### src/rtl/led_arb_pkg.sv
`default_nettype none
// +--------------------------------------------------------------------+
// | led_arb_pkg : shared types, sizes and round-robin helpers          |
// | Rev 1.0                                                            |
// +--------------------------------------------------------------------+
package led_arb_pkg;

    localparam int NREQ     = 3;
    localparam int LED_W    = 16;
    localparam int ST_STEPS = 33;

    typedef enum logic [1:0] {
        ST_IDLE     = 2'd0,
        ST_GRANT    = 2'd1,
        ST_SELFTEST = 2'd2
    } state_t;

    // Search begins one past the last winner; returns last when nothing is pending.
    function automatic logic [1:0] rr_pick(input logic [NREQ-1:0] req, input logic [1:0] last);
        logic       found;
        logic [1:0] idx;
        rr_pick = last;
        found   = 1'b0;
        for (int k = 1; k <= NREQ; k++) begin
            idx = 2'((32'(last) + 32'(k)) % 32'(NREQ));
            if (!found && req[idx]) begin
                rr_pick = idx;
                found   = 1'b1;
            end
        end
    endfunction

    function automatic logic [NREQ-1:0] onehot(input logic [1:0] idx);
        onehot = NREQ'(1) << idx;
    endfunction

endpackage
`default_nettype wire

### src/rtl/led_arb_if.sv
`default_nettype none
// +--------------------------------------------------------------------+
// | led_arb_if : request/data/grant/LED bundle of the LED arbiter      |
// | Rev 1.0                                                            |
// +--------------------------------------------------------------------+
interface led_arb_if;
    import led_arb_pkg::*;

    logic [NREQ-1:0]  req;
    logic [LED_W-1:0] data0;
    logic [LED_W-1:0] data1;
    logic [LED_W-1:0] data2;
    logic [NREQ-1:0]  gnt;
    logic [LED_W-1:0] led;
    logic             tick;
    logic             busy;

    modport master (
        output req, data0, data1, data2,
        input  gnt, led, tick, busy
    );

    modport slave (
        input  req, data0, data1, data2,
        output gnt, led, tick, busy
    );

endinterface
`default_nettype wire

### src/rtl/led_tick_gen.sv
`default_nettype none
// +--------------------------------------------------------------------+
// | led_tick_gen : free-running prescaler, one-cycle tick per period   |
// | Rev 1.0                                                            |
// +--------------------------------------------------------------------+
module led_tick_gen #(
    parameter int TICK_DIV = 50000000
) (
    input  wire logic clk,
    input  wire logic rst_n,
    output logic      tick
);

    localparam int            CW    = $clog2(TICK_DIV);
    localparam logic [CW-1:0] C_MAX = CW'(TICK_DIV - 1);

    logic [CW-1:0] r_cnt;

    always_ff @(posedge clk or negedge rst_n) begin
        if (!rst_n) begin
            r_cnt <= '0;
        end else if (r_cnt == C_MAX) begin
            r_cnt <= '0;
        end else begin
            r_cnt <= r_cnt + 1'b1;
        end
    end

    assign tick = (r_cnt == C_MAX);

endmodule
`default_nettype wire

### src/rtl/led_arbiter.sv
`default_nettype none
// +--------------------------------------------------------------------+
// | led_arbiter : tick-paced round-robin arbiter driving a LED bank;   |
// | optional power-up LED sweep enabled by LED_ARB_SELFTEST_EN.        |
// | Rev 1.0                                                            |
// +--------------------------------------------------------------------+
module led_arbiter
    import led_arb_pkg::*;
#(
    parameter int TICK_DIV   = 50000000,
    parameter int HOLD_TICKS = 4
) (
    input  wire logic  clk,
    input  wire logic  rst_n,
    led_arb_if.slave   bus
);

`ifdef LED_ARB_SELFTEST_EN
    localparam state_t C_RST_STATE = ST_SELFTEST;
`else
    localparam state_t C_RST_STATE = ST_IDLE;
`endif

    logic             w_tick;
    state_t           r_state, w_state_nxt;
    logic [NREQ-1:0]  r_gnt, w_gnt_nxt;
    logic [3:0]       r_hold, w_hold_nxt;
    logic [1:0]       r_last, w_last_nxt;
    logic [LED_W-1:0] r_led, w_led_sel;
    logic [1:0]       w_win;
    logic             w_own, w_others, w_hold_done, w_take;
`ifdef LED_ARB_SELFTEST_EN
    logic [5:0]       r_step, w_step_nxt;
`endif

    led_tick_gen #(.TICK_DIV(TICK_DIV)) u_tick_gen (
        .clk   (clk),
        .rst_n (rst_n),
        .tick  (w_tick)
    );

    assign w_win       = rr_pick(bus.req, r_last);
    assign w_own       = |(bus.req & r_gnt);
    assign w_others    = |(bus.req & ~r_gnt);
    assign w_hold_done = (5'(r_hold) + 5'd1) >= 5'(HOLD_TICKS);

    always_comb begin
        w_state_nxt = r_state;
        w_gnt_nxt   = r_gnt;
        w_hold_nxt  = r_hold;
        w_last_nxt  = r_last;
        w_take      = 1'b0;
`ifdef LED_ARB_SELFTEST_EN
        w_step_nxt  = r_step;
`endif
        if (w_tick) begin
            case (r_state)
                ST_IDLE: begin
                    w_take = |bus.req;
                end
                ST_GRANT: begin
                    if (!w_own) begin
                        // Owner left: hand over on the same tick, or fall back to idle.
                        if (|bus.req) begin
                            w_take = 1'b1;
                        end else begin
                            w_state_nxt = ST_IDLE;
                            w_gnt_nxt   = '0;
                            w_hold_nxt  = '0;
                        end
                    end else if (w_hold_done && w_others) begin
                        w_take = 1'b1;
                    end else if (r_hold < 4'(HOLD_TICKS)) begin
                        w_hold_nxt = r_hold + 4'd1;
                    end
                end
`ifdef LED_ARB_SELFTEST_EN
                ST_SELFTEST: begin
                    w_gnt_nxt = '0;
                    if (r_step == 6'(ST_STEPS - 1)) begin
                        w_state_nxt = ST_IDLE;
                        w_step_nxt  = '0;
                    end else begin
                        w_step_nxt = r_step + 6'd1;
                    end
                end
`endif
                default: begin
                    w_state_nxt = ST_IDLE;
                    w_gnt_nxt   = '0;
                    w_hold_nxt  = '0;
                end
            endcase
            if (w_take) begin
                w_state_nxt = ST_GRANT;
                w_gnt_nxt   = onehot(w_win);
                w_last_nxt  = w_win;
                w_hold_nxt  = '0;
            end
        end
    end

    always_ff @(posedge clk or negedge rst_n) begin
        if (!rst_n) begin
            r_state <= C_RST_STATE;
            r_gnt   <= '0;
            r_hold  <= '0;
            r_last  <= 2'd2;
`ifdef LED_ARB_SELFTEST_EN
            r_step  <= '0;
`endif
        end else begin
            r_state <= w_state_nxt;
            r_gnt   <= w_gnt_nxt;
            r_hold  <= w_hold_nxt;
            r_last  <= w_last_nxt;
`ifdef LED_ARB_SELFTEST_EN
            r_step  <= w_step_nxt;
`endif
        end
    end

    always_comb begin
        w_led_sel = '0;
        case (r_gnt)
            3'b001:  w_led_sel = bus.data0;
            3'b010:  w_led_sel = bus.data1;
            3'b100:  w_led_sel = bus.data2;
            default: w_led_sel = '0;
        endcase
    end

    always_ff @(posedge clk or negedge rst_n) begin
        if (!rst_n) begin
            r_led <= '0;
        end else begin
`ifdef LED_ARB_SELFTEST_EN
            // Sweep fills from the MSB, drains toward the MSB, then blanks.
            if (r_state == ST_SELFTEST) begin
                if (w_tick) begin
                    if (r_step < 6'(LED_W)) begin
                        r_led <= {1'b1, r_led[LED_W-1:1]};
                    end else if (r_step < 6'(2 * LED_W)) begin
                        r_led <= {r_led[LED_W-2:0], 1'b0};
                    end else begin
                        r_led <= '0;
                    end
                end
            end else begin
                r_led <= w_led_sel;
            end
`else
            r_led <= w_led_sel;
`endif
        end
    end

    assign bus.gnt  = r_gnt;
    assign bus.led  = r_led;
    assign bus.tick = w_tick;
`ifdef LED_ARB_SELFTEST_EN
    assign bus.busy = (|r_gnt) || (r_state == ST_SELFTEST);
`else
    assign bus.busy = |r_gnt;
`endif

endmodule
`default_nettype wire

### src/flat_wrapper.sv
// flat-port wrapper written by rule: the top's interface ports become plain ports
module led_arbiter_flat import led_arb_pkg::*;
#(
    parameter int TICK_DIV   = 50000000,
    parameter int HOLD_TICKS = 4
)
  (clk, rst_n, bus_req, bus_data0, bus_data1, bus_data2, bus_gnt, bus_led, bus_tick, bus_busy);
  led_arb_if bus_i ();
  input  wire logic clk;
  input  wire logic rst_n;
  input wire logic [$bits(bus_i.req)-1:0] bus_req;
  input wire logic [$bits(bus_i.data0)-1:0] bus_data0;
  input wire logic [$bits(bus_i.data1)-1:0] bus_data1;
  input wire logic [$bits(bus_i.data2)-1:0] bus_data2;
  output wire logic [$bits(bus_i.gnt)-1:0] bus_gnt;
  output wire logic [$bits(bus_i.led)-1:0] bus_led;
  output wire logic [$bits(bus_i.tick)-1:0] bus_tick;
  output wire logic [$bits(bus_i.busy)-1:0] bus_busy;
  assign bus_i.req = bus_req;
  assign bus_i.data0 = bus_data0;
  assign bus_i.data1 = bus_data1;
  assign bus_i.data2 = bus_data2;
  assign bus_gnt = bus_i.gnt;
  assign bus_led = bus_i.led;
  assign bus_tick = bus_i.tick;
  assign bus_busy = bus_i.busy;
  led_arbiter #(.TICK_DIV(TICK_DIV), .HOLD_TICKS(HOLD_TICKS)) u_core (.clk(clk), .rst_n(rst_n), .bus(bus_i));
endmodule
### config.mk
export PLATFORM = asap7
export DESIGN_NAME = led_arbiter_flat
export DESIGN_NICKNAME = d
export VERILOG_FILES = /design/src/rtl/led_arb_pkg.sv /design/src/rtl/led_arb_if.sv /design/src/rtl/led_tick_gen.sv /design/src/rtl/led_arbiter.sv /design/src/flat_wrapper.sv
export SDC_FILE = /design/constraint.sdc
export NUM_CORES = 1
export LEC_CHECK = 0
export BUFFER_PORTS_ARGS = -buffer_cell BUFx2_ASAP7_75t_R
export CAP_MARGIN = 15
export CORE_UTILIZATION = 56
export CORNER = WC
export CTS_BUF_LIST = BUFx4_ASAP7_75t_R
export DETAILED_ROUTE_END_ITERATION = 8
export GPL_TIMING_DRIVEN = 0
export MAX_ROUTING_LAYER = M5
export PLACE_DENSITY = 0.8
export SYNTH_ARGS = -nofsm -noshare
export SYNTH_HDL_FRONTEND = slang
export SYNTH_SLANG_ARGS = --single-unit
export TNS_END_PERCENT = 1
### constraint.sdc
# times in ps, capacitances in fF
create_clock -name clk -period 690 [get_ports clk]
set_clock_uncertainty 10 [all_clocks]
set_input_delay 0 -clock clk [delete_from_list [all_inputs] [get_ports clk]]
set_output_delay 0 -clock clk [all_outputs]
set_load 1 [all_outputs]
=== Yosys cells after proc, flatten, opt, wreduce, memory -nomap -nowiden ===
Cells that the tools add are included.

* Register bits: 53
* Bits of input ports: 53
* Output and inout bits: 21
* Logic and storage cells: 80

* Add/subtract/negate cells: 6
* Div/mod/pow operators: 3
* $lt $le $gt $ge: 5
* Equality and inequality tests: 11
* Shift operators: 1
* Multiplexer cells: 32
* Bitwise operators: 3
* Reduce and logical (&&, ||, !) cells: 13

{| class="wikitable"
|+ Operator list
! cell !! number
|-
| 32-bit by 2-bit modulo with 32-bit output (second input constant) || 3
|-
| 16-bit case mux with 3 select lines || 1
|-
| 26-bit by 1-bit adder with 26-bit output (second input constant) || 1
|-
| 26-bit equality test (second input constant) || 1
|-
| 26-bit two-way mux || 1
|-
| 4-bit two-way mux || 5
|-
| 2-bit two-way mux || 6
|-
| 3-bit OR reduction || 4
|-
| 2-bit by 3-bit less-than comparator with 1-bit output (second input constant) || 3
|-
| 1-bit two-way mux || 9
|-
| 3-bit two-way mux || 3
|-
| 4-bit inequality test (second input constant) || 2
|-
| 4-bit case mux with 2 select lines || 1
|-
| 2-bit by 2-bit adder with 3-bit output (second input constant) || 2
|-
| 3-bit AND || 2
|-
| 1-bit binary-select mux with 2-bit select || 3
|-
| 3-bit inequality test (second input constant) || 2
|-
| 3-bit case mux with 2 select lines || 1
|-
| 4-bit by 1-bit adder with 5-bit output (second input constant) || 1
|-
| 5-bit by 3-bit >= comparator with 1-bit output (second input constant) || 1
|-
| 5-bit AND reduction || 1
|-
| 4-bit by 1-bit adder with 4-bit output (second input constant) || 1
|-
| 4-bit by 3-bit less-than comparator with 1-bit output (second input constant) || 1
|-
| 4-bit by 3-bit inequality test with 1-bit output (second input constant) || 1
|-
| 15 further kinds || 18
|}

=== Depth between registers and ports, before layout ===
Gate-level depths: netlist of the first run.

* Word-level depth: 13
* Depth in mapped cells: 8
* Mapped depth without buffers: 5

=== Cells and area by module ===
A second synthesis of the first run with hierarchy kept.

* Cells, all modules: 270
* Area total of the unflattened synthesis: 41.743 um2

{| class="wikitable"
|+ Modules (own cells, without submodules)
! module !! instances !! cells an instance !! area each (um2) !! seq. area each (um2)
|-
| led_arbiter || 1 || 142 || 21.228 || 9.856
|-
| led_tick_gen || 1 || 128 || 20.514 || 9.856
|}

=== Worst setup path after synthesis of the first run ===
Ideal clock, no wire load.

* Path kind: register -> register
* Start point: register u_core.u_tick_gen.r_cnt[0]
* End point: register u_core.u_tick_gen.r_cnt[16]
* Library setup time: 34.4 ps
* Arrival time: 461.6 ps
* Required time: 645.6 ps
* Setup slack: 184.0 ps
* Stages on the path, launching flop included: 8
* Buffers on the path: 2
* Period minus slack after synthesis: 506.0 ps
* Cells stage by stage: DFFASRHQNx1 > OR5x1 > BUFx6f > OR3x1 > BUFx6f > OR4x1 > OR2x2 > XOR2x2

* Longest elaborated chain between the ends: 2
* Elaborated cells on any way between the ends: 3
* Classes of those cells: 1 x add/sub; 1 x eq/ne; 1 x mux

{| class="wikitable"
|+ RTL lines
! what !! line !! RTL
|-
| from (decl) || led_tick_gen.sv:17 || <nowiki>logic [CW-1:0] r_cnt;</nowiki>
|-
| from (signal assigned) || led_tick_gen.sv:25 || <nowiki>r_cnt <= r_cnt + 1'b1;</nowiki>
|-
| 26-bit by 1-bit adder with 26-bit output or 26-bit equality test (tied branches) || led_tick_gen.sv:25, led_tick_gen.sv:22 ||
|-
| 26-bit two-way mux (*) || led_tick_gen.sv:22 || <nowiki>end else if (r_cnt == C_MAX) begin</nowiki>
|}

Every way passes the cells marked *; elsewhere a longest branch is shown, timed or not.
A chain may end at the register's enable or synchronous reset.

=== Final worst setup path of the first run ===
* Start point: register u_core.u_tick_gen.r_cnt[0]
* End point: output bus_tick

* Longest elaborated chain between the ends: 1

{| class="wikitable"
|+ RTL lines
! what !! line !! RTL
|-
| 26-bit equality test || led_tick_gen.sv:29 || <nowiki>assign tick = (r_cnt == C_MAX);</nowiki>
|-
| to (decl) || flat_wrapper.sv:17 || <nowiki>output wire logic [$bits(bus_i.tick)-1:0] bus_tick;</nowiki>
|}

Every way passes these cells.

==> results.toml, run 1 <==
[detailed_routing]
drt_iter0_drc = 61
num_vias = 3483
drtPass1Iterations = 4
routed_wl_um = 972
drc_errors = 0
wl_per_cell_um = 1.78
drtAntennaViolNets = 0
avgViaCountPerCell = 6.39

[timing]
slew_headroom = 0.435
fmax_ghz = 1.64
fin_hold_ws_ps = -0.958
finalCritPeriodShare = 0.884
fin_tns_setup_ps = 0
fin_crit_ps = 610
tightest_slew_ps = 181
rsz0062_at_grt = "false"
setup_ws_ps = 80.2
drv_slew = 0
finalHoldViolCount = 2
finalSetupViolations = 0

[synthesis]
async_flop_share = 1.00
syn_area_um2 = 40.9
yosysWarnings = 1
yosys_register_bits = 52
yosys_most_used_dff = "DFFASRHQNx1"
yosysUniqueCellTypes = 34
syn-mean-instance-area_um2 = 0.156
syn_inst = 263
ys_seq_area_frac = 0.482

[placed_design]
place_inst = 449
port_buffers = 72
pre_cts_slack_ps = 166
gp_congestion = 0.535
dpl.hpwl_um = 635

[status]
violations = "negative hold slack"
status = "finished, violations left"

[worst_setup_path]
cp_max_fo = 10
crit_arrival_ps = 600
setup.worst_path.class = "reg -> out"
required_ps = 680
start_kind = "flip-flop"
cp-end-kind = "primary output"
rr_worst_depth = 7

[grt]
grt_overflow = 0
grt_pass1_wl_um = 1600
groute.usage.overall = 0.144
grt_max_degree = 29
grt_pass1_vias = 3398

[cts]
clk_latency_ps = 86
htreeDepth = 2
path_clk_slew_ps = 46
clockBufferDepth = 2
clock-sinks = 52
numCtsBuffers = 5
cts_tree = "done"
cts_root_buffer = "BUFx4"
post_cts.repair.setup_buffers = 0

[power_and_ir_drop]
p_leak_uw = 0.689
peakVddDrop_mv = 0.690
powerDensity_nw_per_um2 = 1560

[floorplanning]
design.die.area_um2 = 111
die_x_um = 10.5
core_um2 = 71.0
start_util = 0.576
num_rows = 31
ios = 74
die_y_um = 10.5

[finish]
antenna_cells = 0
fillers = 304
syn2layout_area_growth_pct = 41.1
seqCellArea_um2 = 19.7
multi_input_area_um2 = 18.5
finalNonFillerCells = 545
nNetsFinal = 535
fin_util = 0.813
drive_above_1_share = 0.493

[hold_path]
hold_depth = 4
hold_class = "in -> reg"

[run]
max_cap_viol_count = 0
cells in the mapped netlist, types with 2 or more instances:
master | number | area share
OR4x1 | 6 | 0.015
BUFx2 | 7 | 0.012
OAI21x1 | 12 | 0.034
OA31x2 | 2 | 0.011
AO21x1 | 2 | 0.0043
DFFASRHQNx1 | 52 | 0.48
AND4x1 | 5 | 0.012
AO22x1 | 32 | 0.10
AND5x1 | 3 | 0.0086
XNOR2x2 | 3 | 0.012
NOR2x1 | 5 | 0.011
OR5x1 | 3 | 0.0086
BUFx6f | 3 | 0.011
AOI21x1 | 3 | 0.0086
OR3x1 | 16 | 0.034
AND3x1 | 11 | 0.024
AO222x2 | 2 | 0.0086
OA21x2 | 7 | 0.017
INVx1 | 30 | 0.032
NOR3x1 | 2 | 0.0078
INVx2 | 3 | 0.0043
AND2x2 | 18 | 0.039
XOR2x2 | 10 | 0.039
OR2x2 | 5 | 0.011
NAND2x1 | 10 | 0.021
AO21x2 | 3 | 0.0075
path summary, 6_finish.rpt:
path                                            startpoint                          end  slack (ps)
max in group asynchronous                            rst_n             u_core.r_hold[0]         529
min in group asynchronous                            rst_n  u_core.u_tick_gen.r_cnt[19]          15
worst max-delay path            u_core.u_tick_gen.r_cnt[0]                     bus_tick          80
worst max register to register  u_core.u_tick_gen.r_cnt[0]  u_core.u_tick_gen.r_cnt[19]         156
worst min-delay path                            bus_req[0]             u_core.r_last[0]          -1
worst min register to register  u_core.u_tick_gen.r_cnt[0]   u_core.u_tick_gen.r_cnt[0]          86
stage by stage:
step	total power (uW)	hold slack, ps	instance area [um^2]
floorplan	45.1	-52.8	43.1
global placement	50.4	25.2	50.2
detailed placement	51.0	11.8	50.5
CTS	90.1	0.467	57.7
global route	93.1	0.670	57.7
finish	90.3	-0.958	57.7
where the power goes:
part	switching [uW]	total (uW)	leakage, uW	internal [uW]
clock	23.5	35.9	0.0128	12.3
sequential	0	40.4	0.102	40.3
combinational	6.11	14.0	0.574	7.29
placed cells by master, fill, tap and decap left out, types with 2 or more instances in the layout:
| cell type | count |
|---|---|
| BUFx3 | 2 |
| OA31x2 | 2 |
| OR2x2 | 5 |
| AND3x1 | 11 |
| BUFx2 | 166 |
| INVx2 | 3 |
| NOR2x1 | 5 |
| BUFx4 | 5 |
| OR4x1 | 6 |
| AND5x1 | 3 |
| AOI21x1 | 3 |
| NAND2x1 | 10 |
| AO21x1 | 2 |
| INVx1 | 30 |
| BUFx6f | 3 |
| AO22x1 | 32 |
| XNOR2x2 | 3 |
| OR5x1 | 3 |
| AND4x1 | 5 |
| TIEHIx1 | 52 |
| NOR3x1 | 2 |
| DFFASRHQNx1 | 52 |
| XOR2x2 | 10 |
| AO222x2 | 2 |
| OAI21x1 | 12 |
| AO21x2 | 3 |
| OR3x1 | 16 |
| OA21x2 | 7 |
| AND2x2 | 18 |
worst max-delay path: stages, from the launching register on:
cell         delay, ps
DFFASRHQNx1        125
OR5x1               85
BUFx6f              36
OR5x1               79
OR3x1               74
BUFx2               62
INVx1               19
BUFx2               29
per-layer routing:
layer  up-vias  wire, um  GRT usage
M1        1309         -          -
M2        1864       324      0.232
M3         263       502      0.243
M4          47       103     0.0288
M5           0        41     0.0300
M6           0         0          -
M7           -         0          -
kinds of logic after synthesis:
group	after synthesis	synth area share
simple gates	87	0.201
compound gates	64	0.197
flops	52	0.482
buf+inv	45	0.0645
xor+xnor	13	0.0510
fa+ha+maj	1	0.00321
other cells	1	0.00107
layout make-up:
class | instances | area share
flip-flops and latches | 52 | 0.342
plain buffers | 12 | 0.0200
clock inverters | 3 | 0.00480
well taps | 62 | 0.0313
clock buffers | 5 | 0.00884
inverters | 33 | 0.0258
tie cells | 52 | 0.0394
repair buffers | 161 | 0.208
multi-input cells | 165 | 0.321
registers in the layout, indices dropped and copies added (netlist names):
signal,cells
u_core.bus.gnt,3
u_core.bus.led,16
u_core.r_hold,4
u_core.r_last,2
u_core.r_state,1
u_core.u_tick_gen.r_cnt,26
repair_timing:
item / in CTS / in global routing
hold buffers: 88 / 0
gates resized for setup: 0 / 0
hold endpoints to repair: 70 / 0
No activity file was read; power rests on OpenSTA's default activity.
==> run 2: changes to the inputs <==
--- a/config.mk
+++ b/config.mk
@@ -7,13 +7,13 @@
 export LEC_CHECK = 0
 export BUFFER_PORTS_ARGS = -buffer_cell BUFx2_ASAP7_75t_R
 export CAP_MARGIN = 15
-export CORE_UTILIZATION = 56
+export CORE_UTILIZATION = 35
 export CORNER = WC
 export CTS_BUF_LIST = BUFx4_ASAP7_75t_R
 export DETAILED_ROUTE_END_ITERATION = 8
 export GPL_TIMING_DRIVEN = 0
 export MAX_ROUTING_LAYER = M5
-export PLACE_DENSITY = 0.8
+export PLACE_DENSITY = 0.54
 export SYNTH_ARGS = -nofsm -noshare
 export SYNTH_HDL_FRONTEND = slang
 export SYNTH_SLANG_ARGS = --single-unit
==> run 2 against run 1 <==
  * The run now ends clean
  * Design area grew 1.3%
  * Non-clock buffer count grew 4
  * Critical path depth is the same
  * Worst setup slack gained 3.9 ps
  * Flip-flop and latch count is the same
  * First-iteration DRC count grew 28%
  * Final cell count grew 3.7%
  * Largest power group unchanged
==> results.toml, run 2 (same netlist as run 1, synthesis figures left out) <==
[power_and_ir_drop]
swShare = 0.328
peakVddDrop_mv = 0.793
clkPwrFrac = 0.399
total_power_uw = 90.4
p_seq_frac = 0.447
combPwrFrac = 0.154
powerDensity_nw_per_um2 = 1550
p_leak_uw = 0.694
p_int_uw = 60.0
p_sw_uw = 29.6

[detailed_routing]
drtPass1Iterations = 3
wl_per_cell_um = 1.62
avgViaCountPerCell = 5.85
drt_iter0_drc = 78
routed_wl_um = 915
drc_errors = 0
num_vias = 3307
drtAntennaViolNets = 0

[timing]
fin_tns_setup_ps = 0
finalHoldViolCount = 0
tightest_slew_ps = 185
fin_crit_ps = 606
fmax_ghz = 1.65
finalSetupViolations = 0
finalCritPeriodShare = 0.878
drv_slew = 0
rsz0062_at_grt = "false"
slew_headroom = 0.421

[cts]
clk_latency_ps = 87
clockBufferDepth = 2
htreeDepth = 2
path_clk_slew_ps = 46
cts_root_buffer = "BUFx4"
cts_resized = 0
numCtsBuffers = 5
clock-sinks = 52
cts_tree = "done"

[grt]
grt_max_degree = 27
grt_pass1_vias = 3297
grt_overflow = 0
grt_pass1_wl_um = 1540
groute.usage.overall = 0.0923

[finish]
largest_reg_flops = 26
syn2layout_area_growth_pct = 43.0
drive_above_1_share = 0.497
final_common_cell = "BUFx2"
fin_util = 0.517
final_cell_mix = "170 x BUFx2, 52 x DFFASRHQNx1, 52 x TIEHIx1"
antenna_cells = 0
top_register = "u_core.u_tick_gen.r_cnt"
nNetsFinal = 539

[worst_setup_path]
cp_slowest_stage_delay_ps = 124
cp_max_fo = 10
rr_worst_depth = 7
crit_arrival_ps = 596
worst_path_max_delay_cell = "DFFASRHQNx1"
start_kind = "flip-flop"
required_ps = 680
worstPathCellList = "OR5x1 > BUFx6f > OR5x1 > OR3x1 > BUFx2 > INVx1 > BUFx2"
setup.worst_path.class = "reg -> out"
cp-end-kind = "primary output"
crit-reg2reg-capture = "u_core.u_tick_gen.r_cnt[19]"
ff2ff_setup_slack_ps = 158
r2r_start = "u_core.u_tick_gen.r_cnt[0]"

[hold_path]
hold_depth = 5
holdPathEnd = "u_core.bus.gnt[2]"
holdCritStartpoint = "bus_req[0]"
hold_class = "in -> reg"

[placed_design]
port_buffers = 72
gp_congestion = 0.539
dpl.hpwl_um = 639

[floorplanning]
ios = 74
start_util = 0.361
num_rows = 39
core_um2 = 113
design.die.area_um2 = 164
die_x_um = 12.8
die_y_um = 12.8

[run]
max_cap_viol_count = 0

[status]
status = "completed"
-- run 2: metal layers --
layer / GRT usage / wire length, um / vias up
M7: - / 0 / -
M6: - / 0 / 0
M5: 0.0241 / 37 / 0
M4: 0.0187 / 56 / 47
M3: 0.148 / 461 / 122
M2: 0.154 / 360 / 1821
M1: - / - / 1317
-- run 2: per-stage QoR --
step	cell area, um^2	worst slack, ps	cells	hold WS, ps
4_1_cts	58.5	77.3	565	1.02
3_5_place_dp	51.0	166	465	17.3
5_1_grt	58.5	61.5	565	0.812
3_3_place_gp	50.7	164	464	26.5
6_report	58.5	84.2	565	3.09
2_1_floorplan	43.1	184	314	-52.8
-- run 2: worst max path at each step --
stage / start / endpoint / depth (start not counted)
after floorplan: u_core.u_tick_gen.r_cnt[0] / u_core.u_tick_gen.r_cnt[16] / 7
after global placement: u_core.u_tick_gen.r_cnt[0] / u_core.u_tick_gen.r_cnt[19] / 7
after detailed placement: u_core.u_tick_gen.r_cnt[0] / u_core.u_tick_gen.r_cnt[19] / 7
after CTS: u_core.u_tick_gen.r_cnt[0] / bus_tick / 7
after global routing: u_core.u_tick_gen.r_cnt[0] / bus_tick / 7
final: u_core.u_tick_gen.r_cnt[0] / bus_tick / 7
-- run 2: area by class of cell --
| cell class | instances | area, um^2 |
|---|---|---|
| tie cells | 52 | 2.27 |
| clock buffers | 5 | 0.510 |
| well taps | 78 | 2.27 |
| plain buffers | 12 | 1.15 |
| inverters | 33 | 1.49 |
| multi-input cells | 165 | 18.5 |
| fillers | 605 | 54.7 |
| repair buffers | 165 | 12.3 |
| clock inverters | 3 | 0.277 |
| flip-flops and latches | 52 | 19.7 |
-- run 2: worst max-delay path, delay by kind of cell (launching register included) --
kind	cells	cell delay [ps]
and+or+nand+nor	3	239
buffers and inverters	4	144
DFF	1	124
-- run 2: timing repair --
action                                 CTS  global route
hold buffers                            92             0
endpoints found under the hold margin   71             0
setup buffers                            0             0
-- run 2: power by group through the flow --
| stage | clock [uW] | sequential, uW | combinational (uW) |
|---|---|---|---|
| finish | 36.1 | 40.4 | 13.9 |
| floorplan | 0 | 41.9 | 3.26 |
| CTS | 37.2 | 40.4 | 13.7 |
| detailed placement | 0 | 41.8 | 9.18 |
| global placement | 0 | 41.9 | 8.64 |
| global route | 39.9 | 40.4 | 14.7 |
==> run 3: changes to the inputs <==
--- a/config.mk
+++ b/config.mk
@@ -9,7 +9,6 @@
 export CAP_MARGIN = 15
 export CORE_UTILIZATION = 35
 export CORNER = WC
-export CTS_BUF_LIST = BUFx4_ASAP7_75t_R
 export DETAILED_ROUTE_END_ITERATION = 8
 export GPL_TIMING_DRIVEN = 0
 export MAX_ROUTING_LAYER = M5
==> constraint.sdc (replaced) <==
# times in ps, capacitances in fF
create_clock -name clk -period 690 [get_ports clk]
set_clock_uncertainty 10 [all_clocks]
set_input_delay 0 -clock clk [delete_from_list [all_inputs] [get_ports clk]]
set_output_delay 0 -clock clk [all_outputs]
set_load 0.5 [all_outputs]
==> run 3 against run 2 <==
  * Power increased by 5.2%
  * First-iteration DRC count decreased by 22%
  * Clock-buffer cell count increased by 1
  * Global-route usage unchanged
  * Fmax increased by 0.38%
  * Die area unchanged
  * Combinational power about the same
  * Sequential share of layout area decreased by 0.084 points
  * Critical endpoint unchanged
  * Largest power group is now the clock network
==> results.toml, run 3 (same netlist as run 1, synthesis figures left out) <==
[status]
status = "completed"

[grt]
grt_max_degree = 27
grt_overflow = 0
grt_pass1_vias = 3303
grt_pass1_wl_um = 1540
groute.usage.overall = 0.0923

[placed_design]
dpl.hpwl_um = 639
port_buffers = 72
placed_area_um2 = 51.0
gp_congestion = 0.539

[cts]
clk_latency_ps = 87
cts_root_buffer = "BUFx4"
clock-sinks = 52
numCtsBuffers = 5
clockBufferDepth = 2
path_clk_slew_ps = 46
cts_tree = "done"
htreeDepth = 2

[hold_path]
holdCritStartpoint = "bus_req[0]"
hold_class = "in -> reg"
holdPathEnd = "u_core.bus.gnt[2]"
hold_depth = 5

[worst_setup_path]
ff2ff_setup_slack_ps = 159
crit_arrival_ps = 594
setup.worst_path.class = "reg -> out"
crit-reg2reg-capture = "u_core.u_tick_gen.r_cnt[19]"
cp-end-kind = "primary output"
cp_max_fo = 10
start_kind = "flip-flop"
required_ps = 680
r2r_start = "u_core.u_tick_gen.r_cnt[0]"
rr_worst_depth = 7

[timing]
fin_crit_ps = 604
finalHoldViolCount = 0
drv_slew = 0
slew_headroom = 0.424
fin_tns_setup_ps = 0
fmax_ghz = 1.66
tightest_slew_ps = 184
finalCritPeriodShare = 0.875
finalSetupViolations = 0
rsz0062_at_grt = "false"
fin_hold_ws_ps = 3.29

[detailed_routing]
drtPass1Iterations = 3
wl_m3_um = 463
routed_wl_um = 917
avgViaCountPerCell = 5.90
num_vias = 3334
wl_per_cell_um = 1.62
wl_m4_um = 58
drt_iter0_drc = 61
drtAntennaViolNets = 0
drc_errors = 0
drt-m2-wl_um = 356

[floorplanning]
ios = 74
start_util = 0.361
core_um2 = 113
die_x_um = 12.8
design.die.area_um2 = 164
die_y_um = 12.8
num_rows = 39

[finish]
fillers = 603
syn2layout_area_growth_pct = 43.4
top_register = "u_core.u_tick_gen.r_cnt"
drive_above_1_share = 0.497
fin_area_um2 = 58.6
antenna_cells = 0
nNetsFinal = 539
largest_reg_flops = 26
final_cell_mix = "170 x BUFx2, 52 x DFFASRHQNx1, 52 x TIEHIx1"
final_common_cell = "BUFx2"

[power_and_ir_drop]
p_int_uw = 64.5
peakVddDrop_mv = 1.00
p_leak_uw = 0.697
powerDensity_nw_per_um2 = 1620
combPwrFrac = 0.146
p_sw_uw = 29.9
p_seq_frac = 0.425
clkPwrFrac = 0.429
swShare = 0.314

[run]
max_cap_viol_count = 0
[run 3: changes by cell type in the layout (fill, tap and decap cells not counted)]
cell    previous run  this run
BUFx10             0         1
INVx2              4         3
[run 3: routing by layer]
| metal | vias up | track usage | share of wire |
|---|---|---|---|
| M7 | - | - | 0 |
| M6 | 0 | - | 0 |
| M5 | 0 | 0.0241 | 0.040 |
| M4 | 47 | 0.0187 | 0.063 |
| M3 | 127 | 0.149 | 0.50 |
| M2 | 1843 | 0.153 | 0.39 |
| M1 | 1317 | - | - |
[run 3: critical path, stage by stage (launching register included)]
cell         delay (ps)
DFFASRHQNx1         124
OR5x1                85
BUFx6f               36
OR5x1                81
OR3x1                73
BUFx2                60
INVx1                19
BUFx2                28
[run 3: worst max-delay path by stage]
| stage | start | end | slack [ps] | depth (start not counted) |
|---|---|---|---|---|
| 2_1_floorplan | u_core.u_tick_gen.r_cnt[0] | u_core.u_tick_gen.r_cnt[16] | 184 | 7 |
| 3_3_place_gp | u_core.u_tick_gen.r_cnt[0] | u_core.u_tick_gen.r_cnt[19] | 164 | 7 |
| 3_5_place_dp | u_core.u_tick_gen.r_cnt[0] | u_core.u_tick_gen.r_cnt[19] | 166 | 7 |
| 4_1_cts | u_core.u_tick_gen.r_cnt[0] | bus_tick | 79 | 7 |
| 5_1_grt | u_core.u_tick_gen.r_cnt[0] | bus_tick | 63 | 7 |
| 6_report | u_core.u_tick_gen.r_cnt[0] | bus_tick | 86 | 7 |
[run 3: repair_timing]
action	4_1_cts	5_1_grt
hold buffers	92	0
hold endpoints to repair	71	0
setup buffers	0	0
resized for setup	0	0
[run 3: metrics by stage]
stage / total power (uW) / util / worst slack, ps / instances
after floorplan: 45.1 / - / 184 / 314
after global placement: 50.5 / 0.448 / 164 / 464
after detailed placement: 51.0 / 0.451 / 166 / 465
after CTS: 95.9 / 0.518 / 78.9 / 565
after global routing: 99.4 / 0.518 / 63.4 / 565
final: 95.0 / 0.518 / 86.5 / 565
[run 3: final cells by class]
type | instances | area (um^2) | share of cell area
Sequential cell | 52 | 19.7 | 0.336
Multi-Input combinational cell | 165 | 18.5 | 0.316
Timing Repair Buffer | 165 | 12.3 | 0.210
Tap cell | 78 | 2.27 | 0.0388
Tie cell | 52 | 2.27 | 0.0388
Inverter | 33 | 1.49 | 0.0254
Buffer | 12 | 1.15 | 0.0196
Clock buffer | 6 | 0.714 | 0.0122
Clock inverter | 2 | 0.219 | 0.00373
[run 3: power groups by stage]
stage | logic [uW] | clock network [uW] | registers [uW]
after global routing | 14.7 | 44.3 | 40.4
final | 13.9 | 40.8 | 40.4
after floorplan | 3.26 | 0 | 41.9
after CTS | 13.7 | 41.7 | 40.4
after detailed placement | 9.18 | 0 | 41.8
after global placement | 8.64 | 0 | 41.9
